===== src/rtl/aes_run_sequencer.sv =====
// Run sequencer for the AES-256 core: launches incrementing-plaintext runs,
// drives a scope trigger per run, and tallies pass/fail/timeout results.
module aes_run_sequencer #(
  parameter logic [15:0]  NUM_RUNS   = 16'd1000,
  parameter logic [7:0]   TRIG_DELAY = 8'd0,
  parameter logic [7:0]   TRIG_WIDTH = 8'd8,
  parameter logic [7:0]   GAP_CYCLES = 8'd16,
  parameter logic [7:0]   TIMEOUT    = 8'd255,
  parameter logic [127:0] PT_SEED    = 128'h0
) (
  input  logic         TOP_Clk,
  input  logic         TOP_ResetAll,
  input  logic         enable,
  input  logic         core_done,
  input  logic         core_match,
  output logic         core_start,
  output logic [127:0] pt_out,
  output logic         trigger,
  output logic [15:0]  run_count,
  output logic [15:0]  fail_count,
  output logic         CompareFlag_p,
  output logic         timeout_err,
  output logic         all_done
);

  typedef enum logic [2:0] {
    S_IDLE,
    S_LAUNCH,
    S_WAIT,
    S_GAP,
    S_DONE
  } state_e;

  state_e         state_q;
  logic           en_q;
  logic [7:0]     wait_q;
  logic [7:0]     wait_d;
  logic [7:0]     gap_q;
  logic           start_q;
  logic [127:0]   pt_q;
  logic [15:0]    run_q;
  logic [15:0]    fail_q;
  logic [15:0]    fail_d;
  logic           flag_q;
  logic           terr_q;
  logic           done_q;
  logic [8:0]     tcnt_q;
  logic [8:0]     tcnt_d;
  logic           trig_q;

  assign wait_d = wait_q + 8'd1;
  assign fail_d = (fail_q == 16'hFFFF) ? fail_q : fail_q + 16'd1;

  always_ff @(posedge TOP_Clk) begin
    if (TOP_ResetAll) begin
      state_q <= S_IDLE;
      en_q    <= 1'b0;
      wait_q  <= 8'd0;
      gap_q   <= 8'd0;
      start_q <= 1'b0;
      pt_q    <= PT_SEED;
      run_q   <= 16'd0;
      fail_q  <= 16'd0;
      flag_q  <= 1'b0;
      terr_q  <= 1'b0;
      done_q  <= 1'b0;
    end else begin
      en_q    <= enable;
      start_q <= 1'b0;
      flag_q  <= (run_q != 16'd0) && (fail_q == 16'd0);
      unique case (state_q)
        S_IDLE: begin
          if (en_q) begin
            state_q <= S_LAUNCH;
            start_q <= 1'b1;
            run_q   <= 16'd0;
            fail_q  <= 16'd0;
            terr_q  <= 1'b0;
            flag_q  <= 1'b0;
            pt_q    <= PT_SEED;
          end
        end
        S_LAUNCH: begin
          wait_q  <= 8'd0;
          state_q <= S_WAIT;
        end
        S_WAIT: begin
          wait_q <= wait_d;
          // a done on the timeout cycle still counts as a real answer
          if (core_done) begin
            run_q   <= run_q + 16'd1;
            if (!core_match) fail_q <= fail_d;
            gap_q   <= 8'd0;
            state_q <= S_GAP;
          end else if (wait_d == TIMEOUT) begin
            run_q   <= run_q + 16'd1;
            fail_q  <= fail_d;
            terr_q  <= 1'b1;
            gap_q   <= 8'd0;
            state_q <= S_GAP;
          end
        end
        S_GAP: begin
          if (gap_q == GAP_CYCLES - 8'd1) begin
            pt_q <= pt_q + 128'd1;
            if (NUM_RUNS != 16'd0 && run_q == NUM_RUNS) begin
              state_q <= S_DONE;
              done_q  <= 1'b1;
            end else if (!en_q) begin
              state_q <= S_IDLE;
            end else begin
              state_q <= S_LAUNCH;
              start_q <= 1'b1;
            end
          end else begin
            gap_q <= gap_q + 8'd1;
          end
        end
        S_DONE: begin
          if (!en_q) begin
            state_q <= S_IDLE;
            done_q  <= 1'b0;
          end
        end
        default: state_q <= S_IDLE;
      endcase
    end
  end

  // window counts down from DELAY+WIDTH; high while it sits in 1..WIDTH
  always_comb begin
    tcnt_d = 9'd0;
    if (state_q == S_LAUNCH) begin
      tcnt_d = {1'b0, TRIG_DELAY} + {1'b0, TRIG_WIDTH};
    end else if (tcnt_q != 9'd0) begin
      tcnt_d = tcnt_q - 9'd1;
    end
  end

  always_ff @(posedge TOP_Clk) begin
    if (TOP_ResetAll) begin
      tcnt_q <= 9'd0;
      trig_q <= 1'b0;
    end else begin
      tcnt_q <= tcnt_d;
      trig_q <= (tcnt_d != 9'd0) && (tcnt_d <= {1'b0, TRIG_WIDTH});
    end
  end

  assign core_start    = start_q;
  assign pt_out        = pt_q;
  assign trigger       = trig_q;
  assign run_count     = run_q;
  assign fail_count    = fail_q;
  assign CompareFlag_p = flag_q;
  assign timeout_err   = terr_q;
  assign all_done      = done_q;

endmodule


===== config.mk =====
export PLATFORM = ihp-sg13g2
export DESIGN_NAME = aes_run_sequencer
export DESIGN_NICKNAME = d
export VERILOG_FILES = /design/src/rtl/aes_run_sequencer.sv
export SDC_FILE = /design/constraint.sdc
export NUM_CORES = 1
export LEC_CHECK = 0
export ABC_AREA = 1
export ABC_CLOCK_PERIOD_IN_PS = 2400
export BUFFER_PORTS_ARGS = -buffer_cell sg13g2_buf_2
export CAP_MARGIN = 15
export CORE_AREA = 17 17 248 251
export DETAILED_ROUTE_END_ITERATION = 6
export DIE_AREA = 0 0 265 268
export PLACE_DENSITY = 0.65
export SLEW_MARGIN = 40
export SYNTH_ARGS = -nofsm -noshare
export SYNTH_HDL_FRONTEND = slang
export SYNTH_SLANG_ARGS = --single-unit

===== constraint.sdc =====
create_clock -name TOP_Clk -period 2.4 [get_ports TOP_Clk]
set_input_delay 0.12 -clock TOP_Clk [delete_from_list [all_inputs] [get_ports TOP_Clk]]
set_output_delay 0.12 -clock TOP_Clk [all_outputs]
set_load 0.01 [all_outputs]

After elaboration in Yosys (flattened, before gate mapping)
Cells that the tools add are included.
Widths: inputs -> output; s select.
{ "word_totals": {"elab_cells": 97, "latchBits": 0, "out_inout_bits": 165, "ram_bits": 0, "in_bits": 5, "mem_bits_ro": 0, "n_memories": 0, "ff_bits": 194} }
{ "op_classes": {"div_mod_pow": 0, "order_cmp": 1, "muxes": 41, "shifts": 0, "n_bitwise": 0, "eq_ne": 17, "mul": 0, "n_reduce_logical": 19, "addsub": 6} }
{ "ops": {"columns": ["op", "n"], "rows": [
  ["$mux 128", 2],
  ["$pmux 128 s2", 1],
  ["$add 128x1->128 const B", 1],
  ["$mux 16", 7],
  ["$pmux 16 s2", 2],
  ["$add 16x1->16 const B", 2],
  ["$pmux 8 s2", 2],
  ["$mux 8", 3],
  ["$mux 3", 6],
  ["$mux 9", 2],
  ["$reduce_bool 9->1", 2],
  ["$add 8x1->8 const B", 2],
  ["$eq 16x10->1 const B", 1],
  ["$eq 16x16->1 const B", 1],
  ["$logic_not 16->1", 1],
  ["$reduce_and 4->1", 4],
  ["$reduce_bool 16->1", 1],
  ["$pmux 3 s5", 1],
  ["$ne 2x2->1 const B", 7],
  ["$mux 1", 12],
  ["$reduce_bool 2->1", 5],
  ["$le 9x4->1 const B", 1],
  ["$reduce_and 3->1", 3],
  ["$sub 9x1->9 const B", 1],
  ["9 further kinds", 14]
]} }

Longest topological paths before layout
Gate-level depths: netlist (run 1).
{ "logic_depth": {"depth_word": 5, "mapped_depth": 20, "depth_no_buf": 19} }

Least setup slack after synthesis (run 1)
Ideal clock, no wire load.
{ "synth_path": {"path_type": "register to register", "from": "reg state_q[1]", "to": "reg pt_q[118], in the netlist pt_out[118]", "path_stages_with_launch": 17, "t_required_ns": 2.279, "path_buffers": 3, "setup_time_ns": 0.121, "arrival_time_ns": 1.827, "synth_period_minus_slack_ns": 1.948, "path_slack_ns": 0.452, "cell_sequence": "dfrbpq_1 -> inv_4 -> nor3_2 -> nand3_1 -> nand2_2 -> buf_8 -> nand3_1 -> buf_4 -> nor3_2 -> nand4_1 -> buf_2 -> nor3_2 -> nand4_1 -> nor3_2 -> nand2_1 -> nand2_1 -> nor2b_1"} }
{ "synth_via": {"elab_chain_cells": 3, "word_cells_on_any_way": 7, "cone_classes": "eq/ne (3); mux (1); reduce/logical (3)"} }
{ "synth_rtl": {"columns": ["item", "line_no", "source"], "rows": [
  ["start, declared", "34", "state_e state_q;"],
  ["start signal, assigned", "56", "state_q <= S_IDLE;"],
  ["start signal, assigned", "74", "state_q <= S_LAUNCH;"],
  ["start signal, assigned", "85", "state_q <= S_WAIT;"],
  ["$eq 3x2->1 or $logic_not 3->1 (tied branches)", "71", "unique case (state_q)"],
  ["$ne 2x2->1 (no source line) or $reduce_bool 2->1 (tied branches)", null, null],
  ["$reduce_and 3->1 (no source line)", null, null],
  ["end signal, assigned", "105", "pt_q <= pt_q + 128'd1;"],
  ["end, declared", "40", "logic [127:0] pt_q;"]
]} }
Parallel ways exist; a longest one is shown, timed or not.
A chain may end at the register's enable or synchronous reset.

Worst setup path in the final report (run 1)
{ "layout_path": {"from": "reg pt_q[0], in the netlist pt_out[0]", "to": "reg pt_q[110], in the netlist pt_out[110]"} }
{ "layout_via": {"elab_chain_cells": 3} }
{ "layout_rtl": {"columns": ["item", "line_no", "source"], "rows": [
  ["$add 128x1->128", "105", null],
  ["$mux 128", "104", "if (gap_q == GAP_CYCLES - 8'd1) begin"],
  ["$pmux 128 s2", "71", null]
]} }
Every way passes these cells. The select of a mux whose other input is x is not followed.

==> results of run 1 <==
## state kept, by name (all words and copies together) (netlist names), 3 cells and up
| register | count |
|---|---|
| pt_out | 128 |
| fail_count | 16 |
| run_count | 16 |
| tcnt_q | 9 |
| gap_q | 8 |
| wait_q | 8 |
| state_q | 3 |
## power breakdown
part,switching (W),internal (W),total [W]
Clock,0.00102,0.00198,0.00300
Combinational,0.000574,0.000245,0.000820
Sequential,0.0000524,0.00451,0.00456
## cells in the final DEF (no fill, tap or decap), types with 16 or more instances in the layout
cell type	count
buf_8	33
dfrbpq_1	194
nor2b_1	28
inv_1	215
o21ai_1	74
nand2_1	169
buf_1	66
nor3_1	130
a21oi_1	108
nand4_1	31
buf_2	174
nor4_1	25
buf_16	16
nor2_1	177
tiehi	194
nand3_1	44
## worst max-delay path by stage
stage | startpoint | to
after CTS | pt_out[45] | pt_out[124]
after floorplan | state_q[1] | pt_out[118]
after detailed placement | pt_out[45] | pt_out[124]
after global placement | pt_out[45] | pt_out[124]
after global routing | pt_out[18] | pt_out[127]
final | pt_out[0] | pt_out[110]
## cells by family after synthesis
logic type	synth area share
xor+xnor	0.00538
compound gates	0.102
flops	0.503
buf+inv	0.0773
simple gates	0.312
other cells	0.000384
## per-layer routing
metal,routed length [um],vias to the layer above,track usage,share of wire
Metal5,12,-,0,0.00026
Metal1,-,5314,-,-
Metal3,20000,266,0.133,0.44
Metal4,1660,2,0.00178,0.037
Metal2,23700,4595,0.203,0.52
## area by class of cell
cell class / instances / area (sq um)
Clock buffer: 49 / 1500
Clock inverter: 2 / 10.9
Fill cell: 3295 / 29400
Inverter: 218 / 1200
Multi-Input combinational cell: 900 / 8030
Sequential cell: 194 / 9500
Tie cell: 194 / 1410
Timing Repair Buffer: 242 / 2090
## worst reg2reg max path, stage by stage, from the launching register on
cell      delay, ns
dfrbpq_1       0.22
nand3_1        0.14
nor2b_2        0.10
nand2_2        0.14
nor3_2         0.12
nand3_1        0.16
nor3_2         0.13
nand4_1        0.19
nor3_2         0.23
nand4_1        0.20
nor3_2         0.20
buf_1          0.12
nor2_1         0.03
nor3_1         0.10
## cells in the mapped netlist (27+ instances only)
cell	count
a21oi_1	108
buf_1	27
dfrbpq_1	194
inv_1	213
nand2_1	171
nand3_1	44
nand4_1	31
nor2_1	178
nor2b_1	29
nor3_1	135
nor4_1	30
o21ai_1	74
## stage by stage
step	power, W	util
2_1_floorplan	0.00515	-
3_5_place_dp	0.00539	0.415
6_report	0.00838	0.447
3_3_place_gp	0.00537	0.415
4_1_cts	0.00841	0.444
5_1_grt	0.00870	0.447
## repair_timing
item                       4_1_cts  5_1_grt
setup endpoints to repair        0       33
hold endpoints to repair         2        0
hold buffers                     2        0
setup buffers                    0        9
gates resized for setup          0       15
==> impl_metrics.json, run 1 <==
{
  "outcome": "complete, but fails checks",
  "violations": "fanout limit",
  "drv_fanout": 1,
  "antenna_cells": 0,
  "die-width_um": 265,
  "fin_setup_tns_ns": 0,
  "boundaryPins": 170,
  "grt_pass1_wl_um": 69400,
  "worst_pin_slew_ns": 0.393,
  "ir_drop_mv": 18.3,
  "grt_max_degree": 17,
  "clock_sinks": 194,
  "routed_wl_um": 45400,
  "drive_gt1_frac": 0.146,
  "ys_warn_count": 1,
  "pre_cts_slack_ns": 0.0414,
  "clock_latency_ns": 0.38,
  "worstRegToRegCells": 13,
  "critPathMaxFanout": 6,
  "dp_cells": 1737,
  "io_buffers": 169,
  "cp_num_cells": 13,
  "finalInstanceArea_sq_um": 23700,
  "drv_slew": 0,
  "grt.total_usage": 0.0829,
  "path_cells": "nand3_1 > nor2b_2 > nand2_2 > nor3_2 > nand3_1 > nor3_2 > nand4_1 > nor3_2 > nand4_1 > nor3_2 > buf_1 > nor2_1 > nor3_1",
  "synth_top_area_frac": 0.503,
  "slowest_delay_ns": 0.23,
  "rows": 61,
  "drtPass1Iterations": 5,
  "r2r-start": "pt_out[0]",
  "cts_tree": "built",
  "antenna_found_initial": 0,
  "ys_types": 35,
  "clockBufferDepth": 3,
  "power.density_nw_per_um2": 353,
  "syn_inst": 1344,
  "critPathCaptureType": "flip-flop",
  "skew_ns": 0.00904,
  "setup_viol": 0,
  "cts_buffers": 49,
  "place.gp.congestion": 0.521,
  "setup_ws_ns": 0.176,
  "ys_ff_latch": 194,
  "worstPathRequired_ns": 2.64,
  "cap_viol_max_count": 0,
  "min_period_over_period": 0.927,
  "r2r_end": "pt_out[110]",
  "synth_top_area_cell": "dfrbpq_1",
  "reg2reg_slack_ns": 0.18,
  "fin_nets": 1804,
  "grt_pass1_vias": 10175,
  "cp_num_buf_inv": 1,
  "synth_seq_area_share": 0.503,
  "num_vias": 10177,
  "finalHoldViolCount": 0,
  "syn-cell-area_sq_um": 18900,
  "hold_slack_ns": 0.0793,
  "initial_core_util": 0.356,
  "core_sq_um": 53100,
  "max_slew_margin": 0.843,
  "synthTopCellsByArea": "dfrbpq_1 (50%), nor2_1 (6.8%), nand2_1 (6.6%), nor3_1 (6.5%), inv_1 (6.1%)",
  "avgSynthCellArea_sq_um": 14.1,
  "crit_top_cell": "nor3_2",
  "detail-route-antenna-nets": 0,
  "drt-wirelength-per-cell_um": 25.2,
  "drcViolationCount": 0,
  "hold_depth": 4,
  "fin_cells": 1799,
  "dpl_cell_area_sq_um": 22000,
  "die_height_um": 268,
  "path_class": "flip-flop to flip-flop",
  "dp.final_hpwl_um": 37100,
  "path_delay_family": "simple AND/OR/NAND/NOR gates",
  "drt-initial-drc-count": 544,
  "root_buffer": "buf_8",
  "hp-class": "primary input to flip-flop",
  "htreeDepth": 5,
  "cp.arrival_ns": 2.46,
  "cp_slowest_cell": "nor3_2",
  "area_growth_pct": 25.7,
  "die_area_sq_um": 71000,
  "fmax_mhz": 450,
  "period_needed_ns": 2.22,
  "ys.flop_type": "dfrbpq_1",
  "crit_path_start_kind": "flip-flop",
  "grt-ovfl-total": 0,
  "cts.clk_slew.worst_paths_ns": 0.03,
  "routed_via_density": 5.66,
  "hold_end": "fail_count[10]",
  "p_leak_nw": 1930,
  "hp-start": "TOP_ResetAll",
  "taps": 0
}
(Power assumes the default switching activity.)
==> run 2, diff against run 1 <==
--- a/config.mk
+++ b/config.mk
@@ -12,7 +12,7 @@
 export CORE_AREA = 17 17 248 251
 export DETAILED_ROUTE_END_ITERATION = 6
 export DIE_AREA = 0 0 265 268
-export PLACE_DENSITY = 0.65
+export PLACE_DENSITY = 0.6
 export SLEW_MARGIN = 40
 export SYNTH_ARGS = -nofsm -noshare
 export SYNTH_HDL_FRONTEND = slang
==> impl_metrics.json, run 2 (synthesis results as in run 1) <==
{
  "final_util": 0.447,
  "drt-initial-drc-count": 544,
  "drtPass1Iterations": 4,
  "cap_viol_max_count": 0,
  "cts_tree": "built",
  "core_sq_um": 53100,
  "internal-power_w": 0.00675,
  "fin_nets": 1803,
  "p_comb_frac": 0.100,
  "cp_slowest_cell": "dfrbpq_1",
  "dp.final_hpwl_um": 36400,
  "clkPwrFrac": 0.357,
  "r2r_end": "pt_out[57]",
  "clock_latency_ns": 0.38,
  "routed_wl_um": 45000,
  "grt.total_usage": 0.0821,
  "skew_ns": 0.00923,
  "period_needed_ns": 2.21,
  "clockBufferDepth": 3,
  "fin_cells": 1798,
  "routed_via_density": 5.64,
  "num_vias": 10137,
  "dp_cells": 1730,
  "ir_drop_mv": 6.26,
  "hp-start": "core_match",
  "largest_reg_flops": 128,
  "htreeDepth": 5,
  "power.density_nw_per_um2": 353,
  "cts_buffers": 49,
  "worstPathRequired_ns": 2.64,
  "critPathMaxFanout": 6,
  "drv_slew": 0,
  "grt-ovfl-total": 0,
  "detail-route-antenna-nets": 0,
  "fmax_mhz": 453,
  "boundaryPins": 170,
  "taps": 0,
  "path_class": "flip-flop to flip-flop",
  "antenna_found_initial": 0,
  "area_growth_pct": 25.8,
  "grt_pass1_vias": 10157,
  "die-width_um": 265,
  "r2r-start": "gap_q[1]",
  "rows": 61,
  "critPathCaptureType": "flip-flop",
  "drive_gt1_frac": 0.150,
  "final_common_cell": "inv_1",
  "drv_fanout": 1,
  "initial_core_util": 0.356,
  "clock_sinks": 194,
  "drt-wirelength-per-cell_um": 25.0,
  "finalHoldViolCount": 0,
  "reg2reg_slack_ns": 0.19,
  "drcViolationCount": 0,
  "min_period_over_period": 0.920,
  "worst_pin_slew_ns": 0.326,
  "switchingPower_w": 0.00164,
  "worstRegToRegCells": 17,
  "grt_max_degree": 17,
  "place.gp.congestion": 0.523,
  "layout_common_cells": "inv_1 (215), tiehi (194), dfrbpq_1 (193)",
  "die_area_sq_um": 71000,
  "io_buffers": 169,
  "fillers": 3327,
  "cp.arrival_ns": 2.45,
  "outcome": "complete, but fails checks",
  "setup_viol": 0,
  "max_slew_margin": 0.870,
  "root_buffer": "buf_8",
  "cts.clk_slew.worst_paths_ns": 0.03,
  "grt_pass1_wl_um": 68400,
  "startpoint": "gap_q[1]",
  "fin_setup_tns_ns": 0,
  "crit_end": "pt_out[57]",
  "path_cells": "nand3_1 > nor2_2 > nand3_1 > nand2_2 > buf_1 > nand3_1 > buf_1 > nor2_2 > nand2_1 > inv_1 > nand2_1 > nor2_1 > nand2_1 > nor2b_1 > and2_1 > nor2_1 > nor3_1",
  "p_leak_nw": 1920,
  "swShare": 0.195,
  "violations": "fanout limit",
  "die_height_um": 268,
  "hp-class": "primary input to flip-flop",
  "antenna_cells": 0,
  "seqPwrFrac": 0.543,
  "crit_path_start_kind": "flip-flop",
  "slowest_delay_ns": 0.21
}
-- run 2: power by group through the flow --
stage                     Sequential (W)  Combinational (W)  Clock, W
after floorplan                  0.00459           0.000563         0
after global placement           0.00460           0.000780         0
after detailed placement         0.00460           0.000784         0
after CTS                        0.00456           0.000794   0.00305
after global routing             0.00456           0.000959   0.00319
final                            0.00456           0.000838   0.00300
-- run 2: how the worst min path moves through the flow --
stage / endpoint / slack, ns / cells past startpoint
after floorplan: en_q / 0.21 / 1
after global placement: gap_q[6] / 0.28 / 2
after detailed placement: gap_q[6] / 0.28 / 2
after CTS: fail_count[0] / 0.11 / 4
after global routing: fail_count[0] / 0.1 / 5
final: fail_count[0] / 0.12 / 5
-- run 2: area by class of cell --
cell class,count,area (sq um),area share
flip-flops and latches,194,9510,0.400
clock inverters,2,10.9,0.000458
repair buffers,241,2090,0.0880
multi-input cells,900,8040,0.338
tie cells,194,1410,0.0592
clock buffers,49,1500,0.0633
inverters,218,1200,0.0506
-- run 2: per-layer routing --
layer | vias to the layer above | track usage | routed length [um]
Metal1 | 5322 | - | -
Metal2 | 4574 | 0.198 | 23500
Metal3 | 239 | 0.136 | 20200
Metal4 | 2 | 0.000357 | 1330
Metal5 | - | 0 | 13
-- run 2: critical path, delay by kind of cell, from the launching register on --
| kind | cells | cell delay [ns] |
|---|---|---|
| simple gates | 14 | 1.52 |
| buf+inv | 3 | 0.35 |
| flops | 1 | 0.21 |
-- run 2: per-stage QoR --
stage               setup slack [ns]  hold slack, ns  total power [W]  cell area (sq um)
floorplan                      0.452           0.210          0.00515              20300
global placement              0.0744           0.282          0.00538              22000
detailed placement            0.0632           0.276          0.00538              22000
CTS                           0.0330           0.112          0.00840              23500
global route                 -0.0210          0.0981          0.00871              23800
finish                         0.193           0.123          0.00839              23800
-- run 2: repair_timing --
item	CTS	global route
hold endpoints to repair	4	0
setup endpoints to repair	0	36
setup buffers	0	14
gates resized for setup	0	23
hold buffers	3	0
==> run 3, diff against run 2 <==
--- a/config.mk
+++ b/config.mk
@@ -9,9 +9,9 @@
 export ABC_CLOCK_PERIOD_IN_PS = 2400
 export BUFFER_PORTS_ARGS = -buffer_cell sg13g2_buf_2
 export CAP_MARGIN = 15
-export CORE_AREA = 17 17 248 251
+export CORE_AREA = 17 17 192 325
 export DETAILED_ROUTE_END_ITERATION = 6
-export DIE_AREA = 0 0 265 268
+export DIE_AREA = 0 0 209 342
 export PLACE_DENSITY = 0.6
 export SLEW_MARGIN = 40
 export SYNTH_ARGS = -nofsm -noshare
==> impl_metrics.json, run 3 (synthesis results as in run 1) <==
{
  "area_growth_pct": 30.3,
  "drt-initial-drc-count": 678,
  "fin_nets": 1822,
  "grt-ovfl-total": 0,
  "cap_viol_max_count": 0,
  "initial_core_util": 0.358,
  "die_height_um": 342,
  "fmax_mhz": 450,
  "dp.final_hpwl_um": 38200,
  "detail-route-antenna-nets": 0,
  "grt_pass1_wl_um": 70900,
  "die-width_um": 209,
  "final_common_cell": "inv_1",
  "hp-class": "primary input to flip-flop",
  "worstPathRequired_ns": 2.58,
  "drcViolationCount": 0,
  "dp_cells": 1756,
  "max_slew_margin": 0.842,
  "hold_depth": 4,
  "p_leak_nw": 1870,
  "layout_common_cells": "inv_1 (215), dfrbpq_1 (194), tiehi (194)",
  "num_vias": 10230,
  "core_sq_um": 52800,
  "io_buffers": 169,
  "worst_pin_slew_ns": 0.397,
  "fin_cells": 1817,
  "setup_viol": 0,
  "grt_pass1_vias": 10013,
  "critPathCaptureType": "flip-flop",
  "finalHoldViolCount": 0,
  "reg2reg_slack_ns": 0.18,
  "worstRegToRegCells": 14,
  "min_period_over_period": 0.925,
  "drt-wirelength-per-cell_um": 25.9,
  "routed_via_density": 5.63,
  "hp-start": "core_done",
  "drv_slew": 0,
  "cts_tree": "built",
  "violations": "fanout limit",
  "largest_reg_flops": 128,
  "die_area_sq_um": 71500,
  "taps": 0,
  "boundaryPins": 170,
  "cts_buffers": 49,
  "power.density_nw_per_um2": 388,
  "grt.total_usage": 0.0875,
  "dr_wl_metal3_um": 17800,
  "clock_latency_ns": 0.30,
  "rows": 80,
  "clock_sinks": 194,
  "place.gp.congestion": 0.511,
  "outcome": "complete, but fails checks",
  "antenna_cells": 0,
  "antenna_found_initial": 0,
  "final_util": 0.466,
  "pre_cts_slack_ns": 0.0813,
  "cts.clk_slew.worst_paths_ns": 0.02,
  "cp.arrival_ns": 2.40,
  "drtPass1Iterations": 4,
  "critPathMaxFanout": 6,
  "root_buffer": "buf_16",
  "ir_drop_mv": 17.3,
  "route.metal4.wl_um": 2700,
  "drv_fanout": 1,
  "htreeDepth": 5,
  "crit_path_start_kind": "flip-flop",
  "routed_wl_um": 47000,
  "setup_ws_ns": 0.180,
  "grt_max_degree": 17,
  "clockBufferDepth": 3,
  "fillers": 3249,
  "path_class": "flip-flop to flip-flop",
  "wl_metal2_um": 26500,
  "hold_slack_ns": 0.111,
  "period_needed_ns": 2.22,
  "startpoint": "pt_out[0]",
  "r2r-start": "pt_out[0]",
  "drive_gt1_frac": 0.146,
  "skew_ns": 0.0125
}
## run 3: what timing repair did
item | CTS | global route
endpoints found under the hold margin | 2 | 0
setup endpoints to repair | 0 | 36
resized for setup | 0 | 16
hold buffers | 2 | 0
setup buffers | 0 | 8
## run 3: metrics by stage
stage               power (W)  TNS [ns]  instance area (sq um)
floorplan             0.00515         0                  20300
global placement      0.00541         0                  22200
detailed placement    0.00542         0                  22200
CTS                   0.00960         0                  24500
global route          0.00987   -0.0314                  24600
finish                0.00956         0                  24600
## run 3: worst paths after layout
check                                   end
worst min register to register     gap_q[6]
worst max-delay path            pt_out[118]
worst max register to register  pt_out[118]
worst min-delay path            timeout_err
## run 3: power by group
group          internal [W]  total (W)  switching, W
combinational      0.000254   0.000843      0.000588
clock               0.00296    0.00415       0.00119
sequential          0.00452    0.00456     0.0000477
## run 3: cell type report
cell class,instances,area (sq um),area share
flip-flops and latches,194,9500,0.386
multi-input cells,900,8020,0.326
repair buffers,260,2240,0.0912
clock buffers,49,2220,0.0903
tie cells,194,1410,0.0572
inverters,218,1200,0.0489
clock inverters,2,10.9,0.000442
## run 3: routing by layer
metal   track usage  part of all wire
Metal2        0.242              0.56
Metal4      0.00808             0.057
Metal5            0                 0
Metal3        0.116              0.38
## run 3: worst max-delay path, cell delays in order (launching register included)
cell	delay, ns
dfrbpq_1	0.23
nand3_1	0.16
nor2b_2	0.10
nand2_2	0.11
nor3_1	0.16
nand3_1	0.19
nor3_2	0.13
nand4_1	0.11
buf_2	0.12
nor3_2	0.15
nand4_1	0.22
nor3_2	0.21
nand2_1	0.09
nand2_1	0.04
nor2b_1	0.09
